$ cat src/rtl/imem_pkg.sv
// imem_pkg: shared constants and types for the instruction-memory arbiter.
//   DEPTH        default memory depth in 32-bit words (power of two)
//   IDX_W        word-index width, log2(DEPTH)
//   RD_OOR_DATA  data returned for an out-of-range read
//   arb_state_e  arbiter FSM states
//   owner_e      owner of the registered read response
package imem_pkg;

    localparam int unsigned DEPTH       = 32;
    localparam int unsigned IDX_W       = $clog2(DEPTH);
    localparam logic [31:0] RD_OOR_DATA = 32'h0;

    typedef enum logic {
        ARB,
        LOCK
    } arb_state_e;

    typedef enum logic [1:0] {
        OWN_NONE,
        OWN_F,
        OWN_L
    } owner_e;

endpackage

$ cat src/rtl/imem_arbiter_if.sv
// imem_arbiter_if: bundle of the fetch, loader and memory-port signals around imem_arbiter.
//   fetch : f_req, f_addr -> f_gnt, f_rvalid, f_rdata
//   loader: l_req, l_we, l_lock, l_addr, l_wdata -> l_gnt, l_rvalid, l_rdata
//   memory: mem_en, mem_we, mem_idx, mem_wdata -> mem_rdata (combinational from mem_idx)
// Modports: slave (the arbiter), master (requesters and memory model).
interface imem_arbiter_if #(
    parameter int unsigned DEPTH = imem_pkg::DEPTH
);
    import imem_pkg::*;

    localparam int unsigned IdxW = $clog2(DEPTH);

    logic            f_req;
    logic [31:0]     f_addr;
    logic            f_gnt;
    logic            f_rvalid;
    logic [31:0]     f_rdata;

    logic            l_req;
    logic            l_we;
    logic            l_lock;
    logic [31:0]     l_addr;
    logic [31:0]     l_wdata;
    logic            l_gnt;
    logic            l_rvalid;
    logic [31:0]     l_rdata;

    logic            mem_en;
    logic            mem_we;
    logic [IdxW-1:0] mem_idx;
    logic [31:0]     mem_wdata;
    logic [31:0]     mem_rdata;

    modport slave (
        input  f_req, f_addr, l_req, l_we, l_lock, l_addr, l_wdata, mem_rdata,
        output f_gnt, f_rvalid, f_rdata, l_gnt, l_rvalid, l_rdata,
        output mem_en, mem_we, mem_idx, mem_wdata
    );

    modport master (
        output f_req, f_addr, l_req, l_we, l_lock, l_addr, l_wdata, mem_rdata,
        input  f_gnt, f_rvalid, f_rdata, l_gnt, l_rvalid, l_rdata,
        input  mem_en, mem_we, mem_idx, mem_wdata
    );

endinterface

$ cat src/rtl/imem_starve_cnt.sv
// imem_starve_cnt: saturating count of consecutive loader denials.
//   clk, rst_n : clock, async active-low reset
//   inc        : loader requested and was denied this cycle
//   clr        : loader granted this cycle (wins over inc)
//   hit        : count has reached STARVE_MAX
module imem_starve_cnt #(
    parameter int unsigned STARVE_MAX = 4
) (
    input  logic clk,
    input  logic rst_n,
    input  logic inc,
    input  logic clr,
    output logic hit
);
    import imem_pkg::*;

    localparam int unsigned     CntW   = $clog2(STARVE_MAX + 1);
    localparam logic [CntW-1:0] CntMax = CntW'(STARVE_MAX);

    logic [CntW-1:0] cnt_q, cnt_d;

    always_comb begin
        cnt_d = cnt_q;
        if (clr) begin
            cnt_d = '0;
        end else if (inc && (cnt_q != CntMax)) begin
            cnt_d = cnt_q + CntW'(1);
        end
    end

    always_ff @(posedge clk or negedge rst_n) begin
        if (!rst_n) begin
            cnt_q <= '0;
        end else begin
            cnt_q <= cnt_d;
        end
    end

    assign hit = (cnt_q == CntMax);

endmodule

$ cat src/rtl/imem_arbiter.sv
// imem_arbiter: shares one word-organised instruction-memory port between the fetch stage
// (read-only) and the program loader (read/write). Byte addresses become word indices;
// read data returns one cycle after grant with a per-requester valid.
//   clk, rst_n : clock, async active-low reset (grants and strobes forced low while asserted)
//   bus        : imem_arbiter_if.slave carrying fetch, loader and memory-port signals
// Build option: define IMEM_ARB_LOADER_EN for the loader path (lock, starvation guard).
// Without it the loader inputs are ignored, loader outputs are 0 and fetch always wins.
module imem_arbiter #(
    parameter int unsigned DEPTH      = imem_pkg::DEPTH,
    parameter int unsigned STARVE_MAX = 4
) (
    input  logic          clk,
    input  logic          rst_n,
    imem_arbiter_if.slave bus
);
    import imem_pkg::*;

    localparam int unsigned IdxW = $clog2(DEPTH);

    logic        f_gnt;
    logic        l_gnt;
    logic        gnt_any;
    logic        acc_we;
    logic        acc_oor;
    logic [31:0] acc_addr;

    owner_e      owner_q, owner_d;
    logic [31:0] rdata_q, rdata_d;

    // Any set bit above the word index puts the access outside the array.
    function automatic logic addr_oor(input logic [31:0] addr);
        return |(addr >> (IdxW + 2));
    endfunction

`ifdef IMEM_ARB_LOADER_EN
    arb_state_e state_q, state_d;
    logic       starve_inc;
    logic       starve_hit;

    imem_starve_cnt #(
        .STARVE_MAX(STARVE_MAX)
    ) u_starve_cnt (
        .clk  (clk),
        .rst_n(rst_n),
        .inc  (starve_inc),
        .clr  (l_gnt),
        .hit  (starve_hit)
    );

    always_comb begin
        f_gnt      = 1'b0;
        l_gnt      = 1'b0;
        starve_inc = 1'b0;
        state_d    = state_q;
        if (rst_n) begin
            unique case (state_q)
                ARB: begin
                    if (bus.l_req && (!bus.f_req || starve_hit)) begin
                        l_gnt = 1'b1;
                    end else begin
                        f_gnt = bus.f_req;
                    end
                    starve_inc = bus.l_req && !l_gnt;
                    if (l_gnt && bus.l_lock) begin
                        state_d = LOCK;
                    end
                end
                LOCK: begin
                    l_gnt = bus.l_req;
                    // l_lock is sampled every cycle in LOCK, granted or not.
                    if (!bus.l_lock) begin
                        state_d = ARB;
                    end
                end
            endcase
        end
    end

    always_ff @(posedge clk or negedge rst_n) begin
        if (!rst_n) begin
            state_q <= ARB;
        end else begin
            state_q <= state_d;
        end
    end

    assign acc_addr = l_gnt ? bus.l_addr : bus.f_addr;
    assign acc_we   = l_gnt && bus.l_we;
`else
    logic unused_loader;

    assign f_gnt         = rst_n && bus.f_req;
    assign l_gnt         = 1'b0;
    assign acc_addr      = bus.f_addr;
    assign acc_we        = 1'b0;
    assign unused_loader = ^{bus.l_req, bus.l_we, bus.l_lock, bus.l_addr, bus.l_wdata};
`endif

    // Byte offset within the word is ignored.
    logic unused_addr_lsb;
    assign unused_addr_lsb = ^acc_addr[1:0];

    assign gnt_any       = f_gnt || l_gnt;
    assign acc_oor       = addr_oor(acc_addr);

    assign bus.f_gnt     = f_gnt;
    assign bus.l_gnt     = l_gnt;
    assign bus.mem_en    = gnt_any && !acc_oor;
    assign bus.mem_we    = acc_we && !acc_oor;
    assign bus.mem_idx   = gnt_any ? acc_addr[2 +: IdxW] : '0;
    assign bus.mem_wdata = acc_we ? bus.l_wdata : '0;

    // One shared response register; owner_q steers it to the requester that was granted.
    always_comb begin
        owner_d = OWN_NONE;
        rdata_d = rdata_q;
        if (f_gnt) begin
            owner_d = OWN_F;
        end else if (l_gnt && !acc_we) begin
            owner_d = OWN_L;
        end
        if (owner_d != OWN_NONE) begin
            rdata_d = acc_oor ? RD_OOR_DATA : bus.mem_rdata;
        end
    end

    always_ff @(posedge clk or negedge rst_n) begin
        if (!rst_n) begin
            owner_q <= OWN_NONE;
            rdata_q <= '0;
        end else begin
            owner_q <= owner_d;
            rdata_q <= rdata_d;
        end
    end

    assign bus.f_rvalid = (owner_q == OWN_F);
    assign bus.l_rvalid = (owner_q == OWN_L);
    assign bus.f_rdata  = (owner_q == OWN_F) ? rdata_q : '0;
    assign bus.l_rdata  = (owner_q == OWN_L) ? rdata_q : '0;

endmodule

$ cat src/flat_wrapper.sv
// flat-port wrapper written by rule: the top's interface ports become plain ports
module imem_arbiter_flat import imem_pkg::*;
#(
    parameter int unsigned DEPTH      = imem_pkg::DEPTH,
    parameter int unsigned STARVE_MAX = 4
)
  (clk, rst_n, bus_f_req, bus_f_addr, bus_l_req, bus_l_we, bus_l_lock, bus_l_addr, bus_l_wdata, bus_mem_rdata, bus_f_gnt, bus_f_rvalid, bus_f_rdata, bus_l_gnt, bus_l_rvalid, bus_l_rdata, bus_mem_en, bus_mem_we, bus_mem_idx, bus_mem_wdata);
  imem_arbiter_if #(.DEPTH(DEPTH)) bus_i ();
  input  logic clk;
  input  logic rst_n;
  input wire logic [$bits(bus_i.f_req)-1:0] bus_f_req;
  input wire logic [$bits(bus_i.f_addr)-1:0] bus_f_addr;
  input wire logic [$bits(bus_i.l_req)-1:0] bus_l_req;
  input wire logic [$bits(bus_i.l_we)-1:0] bus_l_we;
  input wire logic [$bits(bus_i.l_lock)-1:0] bus_l_lock;
  input wire logic [$bits(bus_i.l_addr)-1:0] bus_l_addr;
  input wire logic [$bits(bus_i.l_wdata)-1:0] bus_l_wdata;
  input wire logic [$bits(bus_i.mem_rdata)-1:0] bus_mem_rdata;
  output wire logic [$bits(bus_i.f_gnt)-1:0] bus_f_gnt;
  output wire logic [$bits(bus_i.f_rvalid)-1:0] bus_f_rvalid;
  output wire logic [$bits(bus_i.f_rdata)-1:0] bus_f_rdata;
  output wire logic [$bits(bus_i.l_gnt)-1:0] bus_l_gnt;
  output wire logic [$bits(bus_i.l_rvalid)-1:0] bus_l_rvalid;
  output wire logic [$bits(bus_i.l_rdata)-1:0] bus_l_rdata;
  output wire logic [$bits(bus_i.mem_en)-1:0] bus_mem_en;
  output wire logic [$bits(bus_i.mem_we)-1:0] bus_mem_we;
  output wire logic [$bits(bus_i.mem_idx)-1:0] bus_mem_idx;
  output wire logic [$bits(bus_i.mem_wdata)-1:0] bus_mem_wdata;
  assign bus_i.f_req = bus_f_req;
  assign bus_i.f_addr = bus_f_addr;
  assign bus_i.l_req = bus_l_req;
  assign bus_i.l_we = bus_l_we;
  assign bus_i.l_lock = bus_l_lock;
  assign bus_i.l_addr = bus_l_addr;
  assign bus_i.l_wdata = bus_l_wdata;
  assign bus_i.mem_rdata = bus_mem_rdata;
  assign bus_f_gnt = bus_i.f_gnt;
  assign bus_f_rvalid = bus_i.f_rvalid;
  assign bus_f_rdata = bus_i.f_rdata;
  assign bus_l_gnt = bus_i.l_gnt;
  assign bus_l_rvalid = bus_i.l_rvalid;
  assign bus_l_rdata = bus_i.l_rdata;
  assign bus_mem_en = bus_i.mem_en;
  assign bus_mem_we = bus_i.mem_we;
  assign bus_mem_idx = bus_i.mem_idx;
  assign bus_mem_wdata = bus_i.mem_wdata;
  imem_arbiter #(.DEPTH(DEPTH), .STARVE_MAX(STARVE_MAX)) u_core (.clk(clk), .rst_n(rst_n), .bus(bus_i));
endmodule
$ cat config.mk
export PLATFORM = asap7
export DESIGN_NAME = imem_arbiter_flat
export DESIGN_NICKNAME = d
export VERILOG_FILES = /design/src/rtl/imem_pkg.sv /design/src/rtl/imem_arbiter_if.sv /design/src/rtl/imem_starve_cnt.sv /design/src/rtl/imem_arbiter.sv /design/src/flat_wrapper.sv
export SDC_FILE = /design/constraint.sdc
export NUM_CORES = 1
export LEC_CHECK = 0
export BUFFER_PORTS_ARGS = -buffer_cell BUFx2_ASAP7_75t_R
export CORE_ASPECT_RATIO = 0.7
export CORE_MARGIN = 0.5
export CORE_UTILIZATION = 34
export CORNER = WC
export CTS_CLUSTER_SIZE = 24
export DETAILED_ROUTE_END_ITERATION = 7
export PLACE_DENSITY = 0.88
export SYNTH_ARGS = -nofsm -noshare
export SYNTH_HDL_FRONTEND = slang
export SYNTH_SLANG_ARGS = --single-unit
$ cat constraint.sdc
# times in ps, capacitances in fF
create_clock -name clk -period 250 [get_ports clk]
set_input_delay 12.5 -clock clk [delete_from_list [all_inputs] [get_ports clk]]
set_output_delay 12.5 -clock clk [all_outputs]
set_load 1 [all_outputs]
$ cat asap7_excerpts/config.mk
# Excerpt of asap7/config.mk
# A value set with ?= is a default, which the design's own settings replace.
export DONT_USE_CELLS          = *x1p*_ASAP7* *xp*_ASAP7*
export DONT_USE_CELLS          += SDF* ICG*
export IO_PLACER_H             ?= M4
export IO_PLACER_V             ?= M5
export MIN_ROUTING_LAYER       ?= M2
export MIN_CLK_ROUTING_LAYER   ?= M4
export MAX_ROUTING_LAYER       ?= M7
$ cat asap7_excerpts/tech.lef
# Excerpt of asap7/lef/asap7_tech_1x_201209.lef
LAYER M2
  TYPE ROUTING ;
  DIRECTION HORIZONTAL ;
  WIDTH 0.018 ;
  PITCH 0.045 0.036 ;
END M2
LAYER M3
  TYPE ROUTING ;
  DIRECTION VERTICAL ;
  PITCH 0.036 ;
  WIDTH 0.018 ;
END M3
LAYER M4
  TYPE ROUTING ;
  DIRECTION HORIZONTAL ;
  PITCH 0.048 ;
  WIDTH 0.024 ;
END M4
LAYER M5
  TYPE ROUTING ;
  DIRECTION VERTICAL ;
  PITCH 0.048 ;
  WIDTH 0.024 ;
END M5
LAYER M6
  TYPE ROUTING ;
  DIRECTION HORIZONTAL ;
  PITCH 0.064 ;
  WIDTH 0.032 ;
END M6
LAYER M7
  TYPE ROUTING ;
  DIRECTION VERTICAL ;
  PITCH 0.064 ;
  WIDTH 0.032 ;
  TYPE ROUTING ;
  DIRECTION VERTICAL ;
END M7
# Excerpt of asap7/lef/asap7sc7p5t_28_R_1x_220121a.lef
SITE asap7sc7p5t
  CLASS CORE ;
  SIZE 0.054 BY 0.270 ;
END asap7sc7p5t
$ cat asap7_excerpts/setRC.tcl
# Excerpt of asap7/setRC.tcl
# kohm/um and fF/um, for estimates until the routed wires are extracted.
set_layer_rc -layer M2 -resistance 4.62311E-02 -capacitance 1.84542E-01
set_layer_rc -layer M3 -resistance 3.63251E-02 -capacitance 1.53955E-01
set_layer_rc -layer M4 -resistance 2.03083E-02 -capacitance 1.89434E-01
set_layer_rc -layer M5 -resistance 1.93005E-02 -capacitance 1.71593E-01
set_layer_rc -layer M6 -resistance 1.18619E-02 -capacitance 1.76146E-01
set_layer_rc -layer M7 -resistance 1.25311E-02 -capacitance 1.47030E-01
set_wire_rc -signal -resistance 3.23151E-02 -capacitance 1.73323E-01
set_wire_rc -clock -resistance 5.13971E-02 -capacitance 1.44549E-01
$ cat asap7_excerpts/cells.lib
/* Excerpt of the cell library that the flow read, with its values unchanged. Cells: for some kinds
   of gate, the type with the most instances after synthesis of run 1. It also covers part of the
   worst setup path after synthesis of run 1. Delay tables are given for some arcs of that path, cut
   to the rows and columns near its slews and loads. Where several tables fit an arc's edges, the
   slowest sets its delay; tables that set no delay on this path are left out. Further tables are
   examples, with their first few index points only. All files have the units and conditions of the
   first. Everything else is left out. */
/* asap7/lib/NLDM/asap7sc7p5t_AO_RVT_SS_nldm_211120.lib.gz */
library (asap7sc7p5t_AO_RVT_SS_nldm_211120) {
  delay_model : table_lookup;
  capacitive_load_unit (1,ff);
  leakage_power_unit : "1pW";
  time_unit : "1ps";
  voltage_unit : "1V";
  nom_temperature : 100;
  nom_voltage : 0.63;
  operating_conditions (PVT_0P63V_100C) {
    process : 1;
    temperature : 100;
    voltage : 0.63;
  }
  lu_table_template (delay_template_7x7_x1) {
    variable_1 : input_net_transition;
    variable_2 : total_output_net_capacitance;
  }
  cell (AO22x2_ASAP7_75t_R) {
    area : 0.1458;
    leakage_power () {
      value : 2634.74;
    }
    pin (Y) {
      direction : output;
      function : "(A1 * A2) + (B1 * B2)";
      timing () {
        related_pin : "B1";
        timing_sense : positive_unate;
        timing_type : combinational;
        when : "(!A1 * A2 * B2)";
        cell_rise (delay_template_7x7_x1) {
          index_1 ("10, 20");
          index_2 ("1.44, 2.88");
          values ( \
            "32.0023, 37.934", \
            "34.5232, 40.4451" \
          );
        }
      }
    }
    pin (A1) {
      direction : input;
      capacitance : 0.470834;
    }
    pin (A2) {
      direction : input;
      capacitance : 0.516788;
    }
    pin (B1) {
      direction : input;
      capacitance : 0.504317;
    }
    pin (B2) {
      direction : input;
      capacitance : 0.543511;
    }
  }
}
/* asap7/lib/NLDM/asap7sc7p5t_INVBUF_RVT_SS_nldm_220122.lib.gz */
library (asap7sc7p5t_INVBUF_RVT_SS_nldm_211120) {
  lu_table_template (delay_template_7x7_x1) {
    variable_1 : input_net_transition;
    variable_2 : total_output_net_capacitance;
  }
  power_lut_template (power_template_7x7_x1) {
    variable_1 : input_transition_time;
    variable_2 : total_output_net_capacitance;
  }
  cell (BUFx2_ASAP7_75t_R) {
    area : 0.0729;
    leakage_power () {
      value : 1885.9;
    }
    pin (Y) {
      direction : output;
      function : "A";
      internal_power () {
        related_pin : "A";
        rise_power (power_template_7x7_x1) {
          index_1 ("5, 10, 20");
          index_2 ("1.44, 2.88");
          values ( \
            "0.136934, 0.143171", \
            "0.135041, 0.141069", \
            "0.130876, 0.135984" \
          );
        }
      }
    }
    pin (A) {
      direction : input;
      capacitance : 0.5065;
    }
  }
  cell (BUFx6f_ASAP7_75t_R) {
    area : 0.1458;
    pin (Y) {
      direction : output;
      function : "A";
      timing () {
        related_pin : "A";
        timing_sense : positive_unate;
        timing_type : combinational;
        cell_rise (delay_template_7x7_x1) {
          index_1 ("20, 40, 80");
          index_2 ("2.88, 5.76");
          values ( \
            "26.0903, 29.8465", \
            "32.6793, 36.4116", \
            "41.9632, 45.89" \
          );
        }
      }
    }
    pin (A) {
      direction : input;
      capacitance : 1.11924;
    }
  }
  cell (INVx1_ASAP7_75t_R) {
    area : 0.04374;
    leakage_power () {
      value : 707.158;
    }
    pin (Y) {
      direction : output;
      function : "!A";
    }
    pin (A) {
      direction : input;
      capacitance : 0.578766;
    }
  }
}
/* asap7/lib/NLDM/asap7sc7p5t_SEQ_RVT_SS_nldm_220123.lib */
library (asap7sc7p5t_SEQ_RVT_SS_nldm_220123) {
  power_lut_template (passive_power_template_7x1) {
    variable_1 : input_transition_time;
  }
  cell (DFFASRHQNx1_ASAP7_75t_R) {
    area : 0.37908;
    leakage_power () {
      value : 4004.39;
    }
    pin (QN) {
      direction : output;
      function : "IQN";
    }
    pin (CLK) {
      direction : input;
      capacitance : 0.433982;
      internal_power () {
        when : "(!D * !RESETN * !SETN * !QN)";
        rise_power (passive_power_template_7x1) {
          index_1 ("5, 10, 20");
          values ( \
            "0.212268, 0.210696, 0.208206" \
          );
        }
      }
    }
    pin (D) {
      direction : input;
      capacitance : 0.527811;
    }
    pin (RESETN) {
      direction : input;
      capacitance : 0.704025;
    }
    pin (SETN) {
      direction : input;
      capacitance : 1.02641;
    }
    ff (IQN,IQNN) {
      clear : "!SETN";
      clocked_on : "CLK";
      next_state : "!D";
      preset : "!RESETN";
    }
  }
}
/* asap7/lib/NLDM/asap7sc7p5t_SIMPLE_RVT_SS_nldm_211120.lib.gz */
library (asap7sc7p5t_SIMPLE_RVT_SS_nldm_211120) {
  lu_table_template (delay_template_7x7_x1) {
    variable_1 : input_net_transition;
    variable_2 : total_output_net_capacitance;
  }
  cell (AND5x2_ASAP7_75t_R) {
    area : 0.2916;
    pin (Y) {
      direction : output;
      function : "(A * B * C * D * E)";
      timing () {
        related_pin : "C";
        timing_sense : positive_unate;
        timing_type : combinational;
        cell_rise (delay_template_7x7_x1) {
          index_1 ("10, 20, 40");
          index_2 ("5.76, 11.52");
          values ( \
            "72.3468, 93.0266", \
            "74.7982, 95.4919", \
            "79.0701, 99.7352" \
          );
        }
      }
    }
    pin (A) {
      direction : input;
      capacitance : 0.930814;
    }
    pin (B) {
      direction : input;
      capacitance : 0.885103;
    }
    pin (C) {
      direction : input;
      capacitance : 0.912315;
    }
    pin (D) {
      direction : input;
      capacitance : 0.881985;
    }
    pin (E) {
      direction : input;
      capacitance : 0.86807;
    }
  }
  cell (NOR2x1_ASAP7_75t_R) {
    area : 0.08748;
    leakage_power () {
      value : 1352.53;
    }
    pin (Y) {
      direction : output;
      function : "(!A * !B)";
    }
    pin (A) {
      direction : input;
      capacitance : 0.940205;
    }
    pin (B) {
      direction : input;
      capacitance : 0.955654;
    }
  }
  cell (NOR3x1_ASAP7_75t_R) {
    area : 0.16038;
    pin (Y) {
      direction : output;
      function : "(!A * !B * !C)";
      timing () {
        related_pin : "C";
        timing_sense : negative_unate;
        timing_type : combinational;
        cell_rise (delay_template_7x7_x1) {
          index_1 ("10, 20, 40, 80");
          index_2 ("1.44, 2.88");
          values ( \
            "23.9833, 33.2645", \
            "26.598, 35.8702", \
            "30.6285, 40.1419", \
            "35.5174, 46.3672" \
          );
        }
      }
    }
    pin (A) {
      direction : input;
      capacitance : 1.23665;
    }
    pin (B) {
      direction : input;
      capacitance : 1.19875;
    }
    pin (C) {
      direction : input;
      capacitance : 1.15363;
    }
  }
  cell (OR4x1_ASAP7_75t_R) {
    area : 0.10206;
    pin (Y) {
      direction : output;
      function : "(A) + (B) + (C) + (D)";
      timing () {
        related_pin : "D";
        timing_sense : positive_unate;
        timing_type : combinational;
        cell_fall (delay_template_7x7_x1) {
          index_1 ("5, 10");
          index_2 ("0.72, 1.44, 2.88");
          values ( \
            "56.8821, 63.1783, 73.3117", \
            "57.9101, 64.2198, 74.318" \
          );
        }
      }
    }
    pin (A) {
      direction : input;
      capacitance : 0.553988;
    }
    pin (B) {
      direction : input;
      capacitance : 0.50988;
    }
    pin (C) {
      direction : input;
      capacitance : 0.505853;
    }
    pin (D) {
      direction : input;
      capacitance : 0.524946;
    }
  }
}
## Word-level counts from Yosys, hierarchy flattened

Cells that the tools add are included.

- Output and inout bits: 107
- Input port bits: 134
- Flip-flop bits (word level): 34
- Logic and storage cells: 14

- Reduce and logical (&&, ||, !) cells: 5
- Multiplexer cells: 5
- Equal/unequal tests: 2

Operators with widths:

| cell | count |
|---|---|
| $mux W32 | 3 |
| $reduce_or A25 Y1 | 1 |
| $mux W5 | 1 |
| $eq A2 B1 Y1 const B | 1 |
| $eq A2 B2 Y1 const B | 1 |
| $logic_and A1 B1 Y1 | 2 |
| $reduce_bool A2 Y1 | 1 |
| $logic_not A1 Y1 | 1 |
| $mux W1 | 1 |

## Logic depth before layout (Yosys ltp)

Gate-level depths: netlist of run 1.

- Depth after elaboration: 3
- Depth in mapped cells: 5
- Depth with buffers taken out: 4

## Worst setup path after synthesis of run 1

Ideal clock, no wire load.

- Path kind: input to register
- Start point: input port bus_f_addr[12]
- End point: register u_core.rdata_q[25]
- Arrival: 238.9 ps
- Path slack: -23.5 ps
- Required time: 215.4 ps
- Buffers on the path: 1
- Cell stages on the path: 5
- Library setup time: 34.6 ps
- Path through: OR4x1 -> NOR3x1 -> AND5x2 -> BUFx6f -> AO22x2

- Cells in the longest elaborated chain, start to end: 2

RTL lines:

| what | line | source |
|---|---|---|
| start: declaration | flat_wrapper.sv:12 | `input wire logic [$bits(bus_i.f_addr)-1:0] bus_f_addr;` |
| $reduce_or A25 Y1 | imem_arbiter.sv:32 | `return \|(addr >> (IdxW + 2));` |
| $mux W32 | imem_arbiter.sv:123 | `rdata_d = acc_oor ? RD_OOR_DATA : bus.mem_rdata;` |
| end signal: assignment | imem_arbiter.sv:133 | `rdata_q <= rdata_d;` |
| end: declaration | imem_arbiter.sv:28 | `logic [31:0] rdata_q, rdata_d;` |

Every way passes these cells.
A chain may end at the register's enable or synchronous reset.

## Worst setup path after layout of run 1

- Start point: register u_core.owner_q[0]
- End point: output port bus_f_rdata[19]

- Cells in the longest elaborated chain, start to end: 2

RTL lines:

| what | line | source |
|---|---|---|
| start: declaration | imem_arbiter.sv:27 | `owner_e owner_q, owner_d;` |
| start signal: assignment | imem_arbiter.sv:132 | `owner_q <= owner_d;` |
| $eq A2 B1 Y1 | imem_arbiter.sv:139 | `assign bus.f_rdata = (owner_q == OWN_F) ? rdata_q : '0;` |
| $mux W32 | imem_arbiter.sv:139 |  |
| end: declaration | flat_wrapper.sv:21 | `output wire logic [$bits(bus_i.f_rdata)-1:0] bus_f_rdata;` |

Every way passes these cells.

## Use of the excerpt's cells after synthesis of run 1

Cells by type:

| library cell | count | area of all instances (um^2) |
|---|---|---|
| BUFx2 | 74 | 5.395 |
| NOR2x1 | 34 | 2.974 |
| INVx1 | 34 | 1.487 |
| DFFASRHQNx1 | 33 | 12.510 |
| AO22x2 | 30 | 4.374 |
| OR4x1 | 4 | 0.408 |
| NOR3x1 | 3 | 0.481 |
| BUFx6f | 3 | 0.437 |
| AND5x2 | 1 | 0.292 |
| other types (6) | 13 | 1.137 |
| total | 229 | 29.495 |

## Cell delays on the worst setup path before layout of run 1

Ideal clock, no wire load.

- Path kind: input to register
- Input arrival: 12.5 ps

Arcs:

| library cell | pins | edges | slew at the input (ps) | fanout | load (fF) | arc delay (ps) | output arrival (ps) |
|---|---|---|---|---|---|---|---|
| OR4x1 | D->Y | fall->fall | 0.0 | 1 | 1.15 | 59.6 | 72.1 |
| NOR3x1 | C->Y | fall->rise | 27.1 | 2 | 1.46 | 28.1 | 100.3 |
| AND5x2 | C->Y | rise->rise | 33.3 | 5 | 4.10 | 71.7 | 172.0 |
| BUFx6f | A->Y | rise->rise | 43.8 | 10 | 5.04 | 36.4 | 208.3 |
| AO22x2 | B1->Y | rise->rise | 19.1 | 1 | 0.53 | 30.6 | 238.9 |

- Arrival: 238.9 ps
- Required time: 215.4 ps
- Path slack: -23.5 ps

==> results of run 1 <==
==> critical path, stage by stage (launching register included) <==
cell and delay (ps):
DFFASRHQNx1 102, BUFx5 60, NOR2x1 23, BUFx2 32
==> state kept, by name, summed over array words and instances, names as in the netlist <==
register        count
u_core.owner_q      1
u_core.rdata_q     32
==> kinds of logic after synthesis <==
kind of cell    share of synthesized area [%]
compound gates                           15.7
flops                                    42.4
simple gates                             16.8
other cells                             0.297
buf+inv                                  24.8
==> cell usage in the layout (no fill, tap or decap), types with 3 or more instances in the layout <==
cell / n
BUFx2: 165
TIELOx1: 67
INVx1: 34
NOR2x1: 34
DFFASRHQNx1: 33
TIEHIx1: 33
AO22x2: 30
BUFx3: 11
AND3x1: 7
BUFx4: 5
OR4x1: 4
NOR3x1: 3
BUFx6f: 3
==> path summary, 6_finish.rpt <==
check | startpoint | slack [ps] | endpoint
max in group asynchronous | rst_n | 135 | u_core.rdata_q[19]$_DFFE_PN0P_
max | u_core.owner_q[0]$_DFF_PN0_ | -61 | bus_f_rdata[19]
min | bus_mem_rdata[30] | 11 | u_core.rdata_q[30]$_DFFE_PN0P_
max reg2reg | u_core.rdata_q[10]$_DFFE_PN0P_ | 64 | u_core.rdata_q[10]$_DFFE_PN0P_
min in group asynchronous | rst_n | 59 | u_core.rdata_q[6]$_DFFE_PN0P_
min reg2reg | u_core.rdata_q[17]$_DFFE_PN0P_ | 109 | u_core.rdata_q[17]$_DFFE_PN0P_
==> area by class of cell <==
type                       count  area, µm²  area share [%]
clock buffer                   6      0.714            1.62
timing repair buffer         181       13.7            31.1
sequential                    33       12.5            28.3
clock inverter                 2      0.146           0.330
multi-input combinational     83       9.58            21.7
inverter                      34       1.49            3.37
tap                           56       1.63            3.70
tie                          100       4.37            9.90
==> stage by stage <==
step	std cells	hold slack (ps)	area (µm²)	worst slack (ps)	total power [W]
6_report	495	10.7	44.2	-60.6	0.000204
5_1_grt	495	7.85	44.2	-71.0	0.000212
4_1_cts	494	2.15	43.9	-63.4	0.000204
3_5_place_dp	421	47.1	38.3	-57.7	0.000105
3_3_place_gp	421	46.9	38.3	-51.5	0.000104
2_1_floorplan	327	-15.7	33.8	-20.0	0.0000976
==> what timing repair did <==
action                     in CTS  in global routing
hold buffers                   65                  1
hold endpoints to repair       65                 33
setup buffers                   1                  0
resized for setup               0                 14
setup endpoints to repair      34                 39
pin swaps                       1                  3
==> layer usage <==
metal	routed length [µm]	part of all wire, %
M7	0	0
M4	77	11
M3	312	45
M5	54	7.8
M2	247	36
M6	0	0
==> power breakdown <==
| group | switching, W | internal [W] |
|---|---|---|
| sequential | 0.000000140 | 0.0000662 |
| clock | 0.0000427 | 0.0000439 |
| combinational | 0.0000257 | 0.0000252 |
==> metrics, run 1 <==
max cap viols 0; FF+latch count, synth 33; Worst setup SP type flip-flop; Detailed Route WL 692 µm; R2R depth 2; Synth top area share 42.4%; PortBufs 104; predominant post-synthesis flop cell DFFASRHQNx1; Initial Utilization 35.2%; post-route core utilization 52.8%; WP data arrival 298 ps; YS warnings 1; Filler cells 441; clk_skew 0 ps; failing checks negative setup slack; Vias 2616; ratio of cells with drive above 1 in the final layout 50.3%; RSZ-0062 raised after global routing yes; DRC violations left 0; row count 28; vias in the first global route 2652; clk slew on worst S/H paths 33 ps; Worst VDD drop 2.81 mV; Sink Count 33; buffers from clock root to sink, at most 2; wire length per cell 1.40 µm; Period Utilization, post-route 124%; Nets 572; Leak 485 nW; Worst-Skew Late Latency 78 ps; I/O pins 241; global routing usage on M4 3.74%; Core Region 83.7 µm²; sequential-to-total area share from yosys stat 42.4%; CTS Buf Count 5; H-tree depth 2; gr busiest metal M2; Vias/cell 5.28; GR M3 Demand/Resource 15.4%; top-count cell post-synth BUFx2; mapped cell area 29.5 µm²; DRT iter0 DRCs 66; final setup violation count 33; setup ws final -60.6 ps; critical path capture point type output pin; Pins Over Slew Limit 0; Layout area overhead 49.8%; DP HPWL 533 µm; Synth cell types 15; largest net degree at the start of global routing 39; Max Clk Rate 3220 MHz; Clock Tree Root BUFx4; grt ovf 0; die area 107 µm²; M2 global-route usage 16.2%; status complete, but fails checks; worst slew pin tran 218 ps; DR pass1 iterations 2; TNS Setup -1838 ps; Post-Syn Instances 229; final hold viol count 0; cell types with the highest counts after synthesis BUFx2 (74), INVx1 (34), NOR2x1 (34); top cells by area, synth DFFASRHQNx1 (42%), BUFx2 (18%), AO22x2 (15%); number of antenna diodes 0; Total GRT Usage 7.92%; chip width 12.1 µm; Critical Path Fanout Max 11; gp weighted congestion 0.545; ys async rst share 100%; global-route wire length before repair 1.11 mm; die height 8.79 µm; area leader, netlist DFFASRHQNx1; Hold/Removal Path Class input pin to flip-flop; Crit Path Class flip-flop to output pin; fin crit period 311 ps; CTS tree built; hold path depth 4; Routed Antenna Nets 0; relative slew slack 31.8%; Worst EP required 238 ps; Avg Cell Area, Syn 0.129 µm²; power per cell area 4620 nW/µm²
No activity file was read; power rests on OpenSTA's default activity.
==> run 2: changes to the inputs <==
--- a/config.mk
+++ b/config.mk
@@ -8,11 +8,11 @@
 export BUFFER_PORTS_ARGS = -buffer_cell BUFx2_ASAP7_75t_R
 export CORE_ASPECT_RATIO = 0.7
 export CORE_MARGIN = 0.5
-export CORE_UTILIZATION = 34
+export CORE_UTILIZATION = 38
 export CORNER = WC
 export CTS_CLUSTER_SIZE = 24
 export DETAILED_ROUTE_END_ITERATION = 7
-export PLACE_DENSITY = 0.88
+export PLACE_DENSITY = 0.86
 export SYNTH_ARGS = -nofsm -noshare
 export SYNTH_HDL_FRONTEND = slang
 export SYNTH_SLANG_ARGS = --single-unit
==> constraint.sdc (replaced) <==
# times in ps, capacitances in fF
create_clock -name clk -period 330 [get_ports clk]
set_input_delay 16.5 -clock clk [delete_from_list [all_inputs] [get_ports clk]]
set_output_delay 16.5 -clock clk [all_outputs]
set_load 1 [all_outputs]
==> run 2 against run 1 <==
Against the previous run:
- the run now ends clean
- routed wire length grew 2.5%
- total power is 30% lower
- sequential share of layout area up 0.094 points
- count of clock-buffer cells in the layout up 1
- sequential power fell by 25%
==> metrics, run 2 (synthesis gave the netlist of run 1 again) <==
Min Hold Slack 13.0 ps (+2.30 ps); Buf+Inv Stages, Crit Path 3 (+1); total chip power 0.000144 W (-30%); final hold viol count 0 (unchanged); CTS Buf Count 5 (unchanged); Leak 486 nW (+0.22%); max cap viols 0 (unchanged); critical path capture point type output pin; relative slew slack 47.2% (+15 points); RSZ-0062 raised after global routing yes; number of antenna diodes 0 (unchanged); WP data arrival 308 ps (+10 ps); Sink Count 33 (unchanged); die area 96.5 µm² (-9.5%); DRC violations left 0 (unchanged); DP Area 37.7 µm² (-1.4%); TNS Setup 0 ps (+1838 ps); Hold/Removal Path Class input pin to flip-flop; buffers from clock root to sink, at most 2 (unchanged); r2r startpoint u_core.rdata_q[29]$_DFFE_PN0P_; row count 27 (-3.6%); CTS tree built; Core Region 76.4 µm² (-8.7%); most frequent cells in the layout BUFx2 (163), TIELOx1 (67), INVx1 (34), NOR2x1 (34); global-route wire length before repair 1.10 mm (-1.4%); Total GRT Usage 8.86% (+0.94 points); R2R depth 2 (unchanged); Pins Over Slew Limit 0 (unchanged); Worst VDD drop 1.64 mV (-42%); gp weighted congestion 0.568 (+4.2%); slowest stage delay, CP 100 ps (-2 ps); clk_skew 0 ps (unchanged); Period Utilization, post-route 98.2%; Critical Path Source u_core.owner_q[0]$_DFF_PN0_; Filler cells 404 (-8.4%); Routed Antenna Nets 0 (unchanged); pre-CTS setup slack 5.85 ps (+63.5 ps); DP HPWL 498 µm (-6.7%); grt ovf 0 (unchanged); power per cell area 3260 nW/µm² (-30%); Nets 570 (-0.35%); fin crit period 324 ps; vias in the first global route 2587 (-2.5%); minimum setup slack among reg-to-reg paths 144 ps (+81 ps); Worst setup SP type flip-flop; setup ws final 5.86 ps (+66.5 ps); clk slew on worst S/H paths 49 ps (+15 ps); Critical Path Stages 4 (+1); worst slew pin tran 169 ps (-49.3 ps); DR pass1 iterations 3 (+1); CP top delay family buffers and inverters; hold path depth 4 (unchanged); die height 8.37 µm (-4.8%); Worst EP required 314 ps (+76 ps); Layout area overhead 49.3%; largest net degree at the start of global routing 39 (unchanged); Detailed Route WL 709 µm (+2.5%); Vias/cell 5.25 (-0.57%); I/O pins 241 (unchanged); chip width 11.5 µm (-5.0%); Most flops, register u_core.rdata_q; DRT iter0 DRCs 27 (-59%); Critical Path Fanout Max 6 (-5); final setup violation count 0 (-100%); CP cell instances BUFx6f > BUFx10 > NOR2x1 > BUFx3; Crit-path slowest cell DFFASRHQNx1; status finished clean; post-route cell area 44.0 µm² (-0.33%); wire length per cell 1.44 µm (+3.3%); most common cell after layout, fill and taps aside BUFx2; Initial Utilization 38.6% (+3.4 points); Worst Min Path Start bus_mem_rdata[29]; PortBufs 104 (unchanged); Vias 2580 (-1.4%); Clock Tree Root BUFx2; Crit Path Class flip-flop to output pin; max FFs per register 32 (unchanged); largest registers u_core.rdata_q x32, u_core.owner_q x1; Worst-Skew Late Latency 75 ps (-4 ps); H-tree depth 2 (unchanged); ratio of cells with drive above 1 in the final layout 50.1% (-0.23 points); Max Clk Rate 3090 MHz
run 2: power by group:
part	internal (W)	total, W	switching, W
clock	0.0000234	0.0000541	0.0000308
sequential	0.0000499	0.0000500	0.0000000696
combinational	0.0000194	0.0000394	0.0000196
run 2: cell type report:
class                      instances  area [µm²]  area share, %
timing repair buffer             179        13.8           31.4
sequential                        33        12.5           28.4
multi-input combinational         83        9.58           21.7
tie                              100        4.37           9.93
tap                               54        1.57           3.57
inverter                          34        1.49           3.38
clock buffer                       7       0.612           1.39
clock inverter                     1      0.0729          0.166
run 2: worst paths after layout:
| path | to |
|---|---|
| min | u_core.rdata_q[29]$_DFFE_PN0P_ |
| max in group asynchronous | u_core.rdata_q[11]$_DFFE_PN0P_ |
| min in group asynchronous | u_core.rdata_q[21]$_DFFE_PN0P_ |
| max | bus_f_rdata[8] |
| min reg2reg | u_core.rdata_q[4]$_DFFE_PN0P_ |
| max reg2reg | u_core.rdata_q[29]$_DFFE_PN0P_ |
run 2: worst min-delay path: stages:
cell and delay, ps:
BUFx2 23, BUFx2 26, BUFx2 26, AO22x2 28
run 2: repair_timing:
| item | CTS | global route |
|---|---|---|
| pin swaps | 0 | 0 |
| endpoints found under the hold margin | 65 | 0 |
| gates cloned | 0 | 2 |
| resized for setup | 3 | 18 |
| setup buffers | 1 | 1 |
| hold buffers | 65 | 0 |
| endpoints found under the setup margin | 30 | 30 |
run 2: routing by layer:
metal | global-route usage (%) | wire length (µm)
M4 | 4.24 | 78
M6 | 0 | 0
M7 | 0 | 0
M5 | 3.30 | 52
M3 | 16.7 | 312
M2 | 19.2 | 266
run 2: per-stage QoR:
stage / std cells / utilization (%)
6_report: 491 / 57.7
5_1_grt: 491 / 57.7
4_1_cts: 488 / 56.7
3_5_place_dp: 414 / 49.4
3_3_place_gp: 414 / 49.4
2_1_floorplan: 327 / -
==> run 3: changes to the inputs <==
--- a/config.mk
+++ b/config.mk
@@ -5,14 +5,15 @@
 export SDC_FILE = /design/constraint.sdc
 export NUM_CORES = 1
 export LEC_CHECK = 0
+export ABC_AREA = 1
 export BUFFER_PORTS_ARGS = -buffer_cell BUFx2_ASAP7_75t_R
 export CORE_ASPECT_RATIO = 0.7
 export CORE_MARGIN = 0.5
-export CORE_UTILIZATION = 38
+export CORE_UTILIZATION = 40
 export CORNER = WC
 export CTS_CLUSTER_SIZE = 24
 export DETAILED_ROUTE_END_ITERATION = 7
-export PLACE_DENSITY = 0.86
+export PLACE_DENSITY = 0.85
 export SYNTH_ARGS = -nofsm -noshare
 export SYNTH_HDL_FRONTEND = slang
 export SYNTH_SLANG_ARGS = --single-unit
==> run 3 against run 2 <==
Against the previous run:
- design area up 11%
- largest power group unchanged
- register-to-register slack worse by 6 ps
- sequential cell count unchanged
- via count increased by 15%
- worst setup slack improved by 4.2 ps
- final cell count grew 17%
==> metrics, run 3 <==
grt ovf 0 (unchanged); Pins Over Slew Limit 0 (unchanged); most frequent cells in the layout BUFx2 (171), NOR2x1 (81), INVx1 (67), TIELOx1 (67); Vias/cell 5.15 (-1.9%); Psw 0.0000555 W (+10%); H-tree depth 2 (unchanged); status finished clean; Total GRT Usage 8.94% (+0.082 points); Period Utilization, post-route 96.9% (-1.3 points); area leader, netlist DFFASRHQNx1; Post-Syn Instances 317 (+38%); TNS Setup 0 ps (unchanged); max cap viols 0 (unchanged); minimum setup slack among reg-to-reg paths 138 ps (-6 ps); Clock power frac 43.9% (+6.2 points); RSZ-0062 raised after global routing no; ys async rst share 100% (unchanged); buffers from clock root to sink, at most 2 (unchanged); CTS tree built; row count 28 (+3.7%); Sink Count 33 (unchanged); DP HPWL 536 µm (+7.6%); critical path capture point type output pin; Critical Path Source u_core.owner_q[0]$_DFF_PN0_; relative slew slack 53.3% (+6.1 points); mapped cell area 34.7 µm² (+18%); PortBufs 104 (unchanged); final setup violation count 0 (unchanged); r2r startpoint u_core.rdata_q[2]$_DFFE_PN0P_; die height 8.79 µm (+5.1%); DRT iter0 DRCs 59 (+120%); Most flops, register u_core.rdata_q; wire length per cell 1.30 µm (-9.9%); Max Clk Rate 3130 MHz (+1.3%); largest net degree at the start of global routing 34 (-13%); final hold viol count 0 (unchanged); vias in the first global route 3128 (+21%); DRC violations left 0 (unchanged); largest registers u_core.rdata_q x32, u_core.owner_q x1; Crit Path Class flip-flop to output pin; combinational share of power 26.4% (-1.0 points); Initial Utilization 41.5% (+2.9 points); Synth cell types 17 (+2); Worst setup endpoint bus_f_rdata[4]; ratio of cells with drive above 1 in the final layout 36.0% (-14 points); global-route wire length before repair 1.27 mm (+15%); Worst-Skew Late Latency 78 ps (+3 ps); predominant post-synthesis flop cell DFFASRHQNx1; worst slew pin tran 149 ps (-19.5 ps); Routed Antenna Nets 0 (unchanged); sequential power share 29.7% (-5.1 points); Worst EP required 314 ps (about the same); Core Region 83.7 µm² (+9.6%); sequential-to-total area share from yosys stat 36.0% (-6.4 points); power per cell area 3480 nW/µm² (+6.7%); I/O pins 241 (unchanged); Int Pwr 0.000113 W (+22%); FF+latch count, synth 33 (unchanged); R2R depth 3 (+1); Min Hold Slack 9.74 ps (-3.22 ps); clk_skew 0 ps (unchanged); Hold/Removal Path Class input pin to asynchronous set/reset pin; clk slew on worst S/H paths 33 ps (-16 ps); Worst setup SP type flip-flop; gp weighted congestion 0.537 (-5.6%); die area 107 µm² (+11%); CTS Buf Count 5 (unchanged); top cells by area, synth DFFASRHQNx1 (36%), NOR2x1 (20%), BUFx2 (15%); Synth top area share 36.0% (-6.4 points); total chip power 0.000169 W (+18%); fin crit period 320 ps (-4.21 ps); max FFs per register 32 (unchanged); Worst VDD drop 2.36 mV (+44%); Detailed Route WL 749 µm (+5.6%); Nets 653 (+15%); Critical Path Fanout Max 25 (+19); chip width 12.1 µm (+5.2%); reg2reg end u_core.rdata_q[2]$_DFFE_PN0P_; Avg Cell Area, Syn 0.110 µm² (-15%); cell types with the highest counts after synthesis NOR2x1 (81), BUFx2 (71), INVx1 (67); top-count cell post-synth NOR2x1; DR pass1 iterations 4 (+1); most common cell after layout, fill and taps aside BUFx2; sw frac 32.8% (-2.4 points); Filler cells 452 (+12%); YS warnings 1 (unchanged); Clock Tree Root BUFx4; Leak 549 nW (+13%); WP data arrival 303 ps (-4 ps); number of antenna diodes 0 (unchanged); Layout area overhead 40.4%; Vias 2968 (+15%)
## run 3: changes by cell type in the layout (fill, tap and decap cells not counted), moves of 5 or more
| cell | delta |
|---|---|
| NOR2x1 | +47 |
| INVx1 | +33 |
| OAI21x1 | +32 |
| AO22x2 | -30 |
| BUFx3 | -15 |
| BUFx2 | +8 |
| NAND2x1 | +7 |
| BUFx4 | +5 |
## run 3: logic make-up after synthesis
kind of cell / count (synthesis) / synth area share [%]
buffers and inverters: 145 / 25.5
DFF: 33 / 36.0
other: 2 / 0.252
and+or+nand+nor: 105 / 27.4
AOI/OAI and AO/OA: 32 / 10.8
## run 3: worst min path at each step
stage                            startpoint                        endpoint  depth (start not counted)  slack (ps)
after floorplan                       rst_n     u_core.owner_q[0]$_DFF_PN0_                          0         -12
after global routing                  rst_n  u_core.rdata_q[20]$_DFFE_PN0P_                          2          13
after CTS                             rst_n   u_core.rdata_q[1]$_DFFE_PN0P_                          2          11
after detailed placement  bus_mem_rdata[22]  u_core.rdata_q[22]$_DFFE_PN0P_                          3          49
final                                 rst_n  u_core.rdata_q[10]$_DFFE_PN0P_                          2          10
after global placement    bus_mem_rdata[25]  u_core.rdata_q[25]$_DFFE_PN0P_                          3          48
## run 3: critical path, cell delays in order, from the launching register on
cell and delay [ps]:
DFFASRHQNx1 102, BUFx10 60, NOR2x1 25, BUFx2 33
## run 3: repair_timing
item | 4_1_cts | 5_1_grt
hold buffers | 64 | 0
setup buffers | 0 | 0
setup endpoints to repair | 24 | 20
endpoints found under the hold margin | 32 | 0
resized for setup | 1 | 2
## run 3: layer usage
layer | vias up | wire length, µm | GRT usage (%)
M7 | - | 0 | 0
M6 | 0 | 0 | 0
M5 | 0 | 59 | 3.69
M4 | 93 | 86 | 4.11
M3 | 254 | 356 | 18.8
M2 | 1465 | 247 | 17.0
M1 | 1156 | - | -
## run 3: power by group through the flow
stage                     clock network (W)  registers (W)  logic (W)
final                             0.0000743      0.0000503  0.0000447
after global routing              0.0000779      0.0000503  0.0000476
after CTS                         0.0000757      0.0000503  0.0000438
after detailed placement                  0      0.0000518  0.0000339
after global placement                    0      0.0000518  0.0000335
after floorplan                           0      0.0000517  0.0000280
## run 3: metrics by stage
step	cells	instance area (µm²)	worst slack [ps]	util [%]
2_1_floorplan	415	39.0	106	-
3_3_place_gp	504	43.0	46.0	51.4
3_5_place_dp	504	43.0	42.2	51.4
4_1_cts	576	48.7	4.02	58.2
5_1_grt	576	48.7	0.561	58.2
6_report	576	48.7	10.1	58.2
## run 3: final cells by class
cell class / instances / area [µm²] / share of cell area (%)
Sequential cell: 33 / 12.5 / 25.7
Tap cell: 56 / 1.63 / 3.35
Inverter: 68 / 2.99 / 6.13
Multi-Input combinational cell: 137 / 13.3 / 27.2
Tie cell: 100 / 4.37 / 8.98
Clock buffer: 8 / 0.991 / 2.03
Timing Repair Buffer: 174 / 13.0 / 26.6
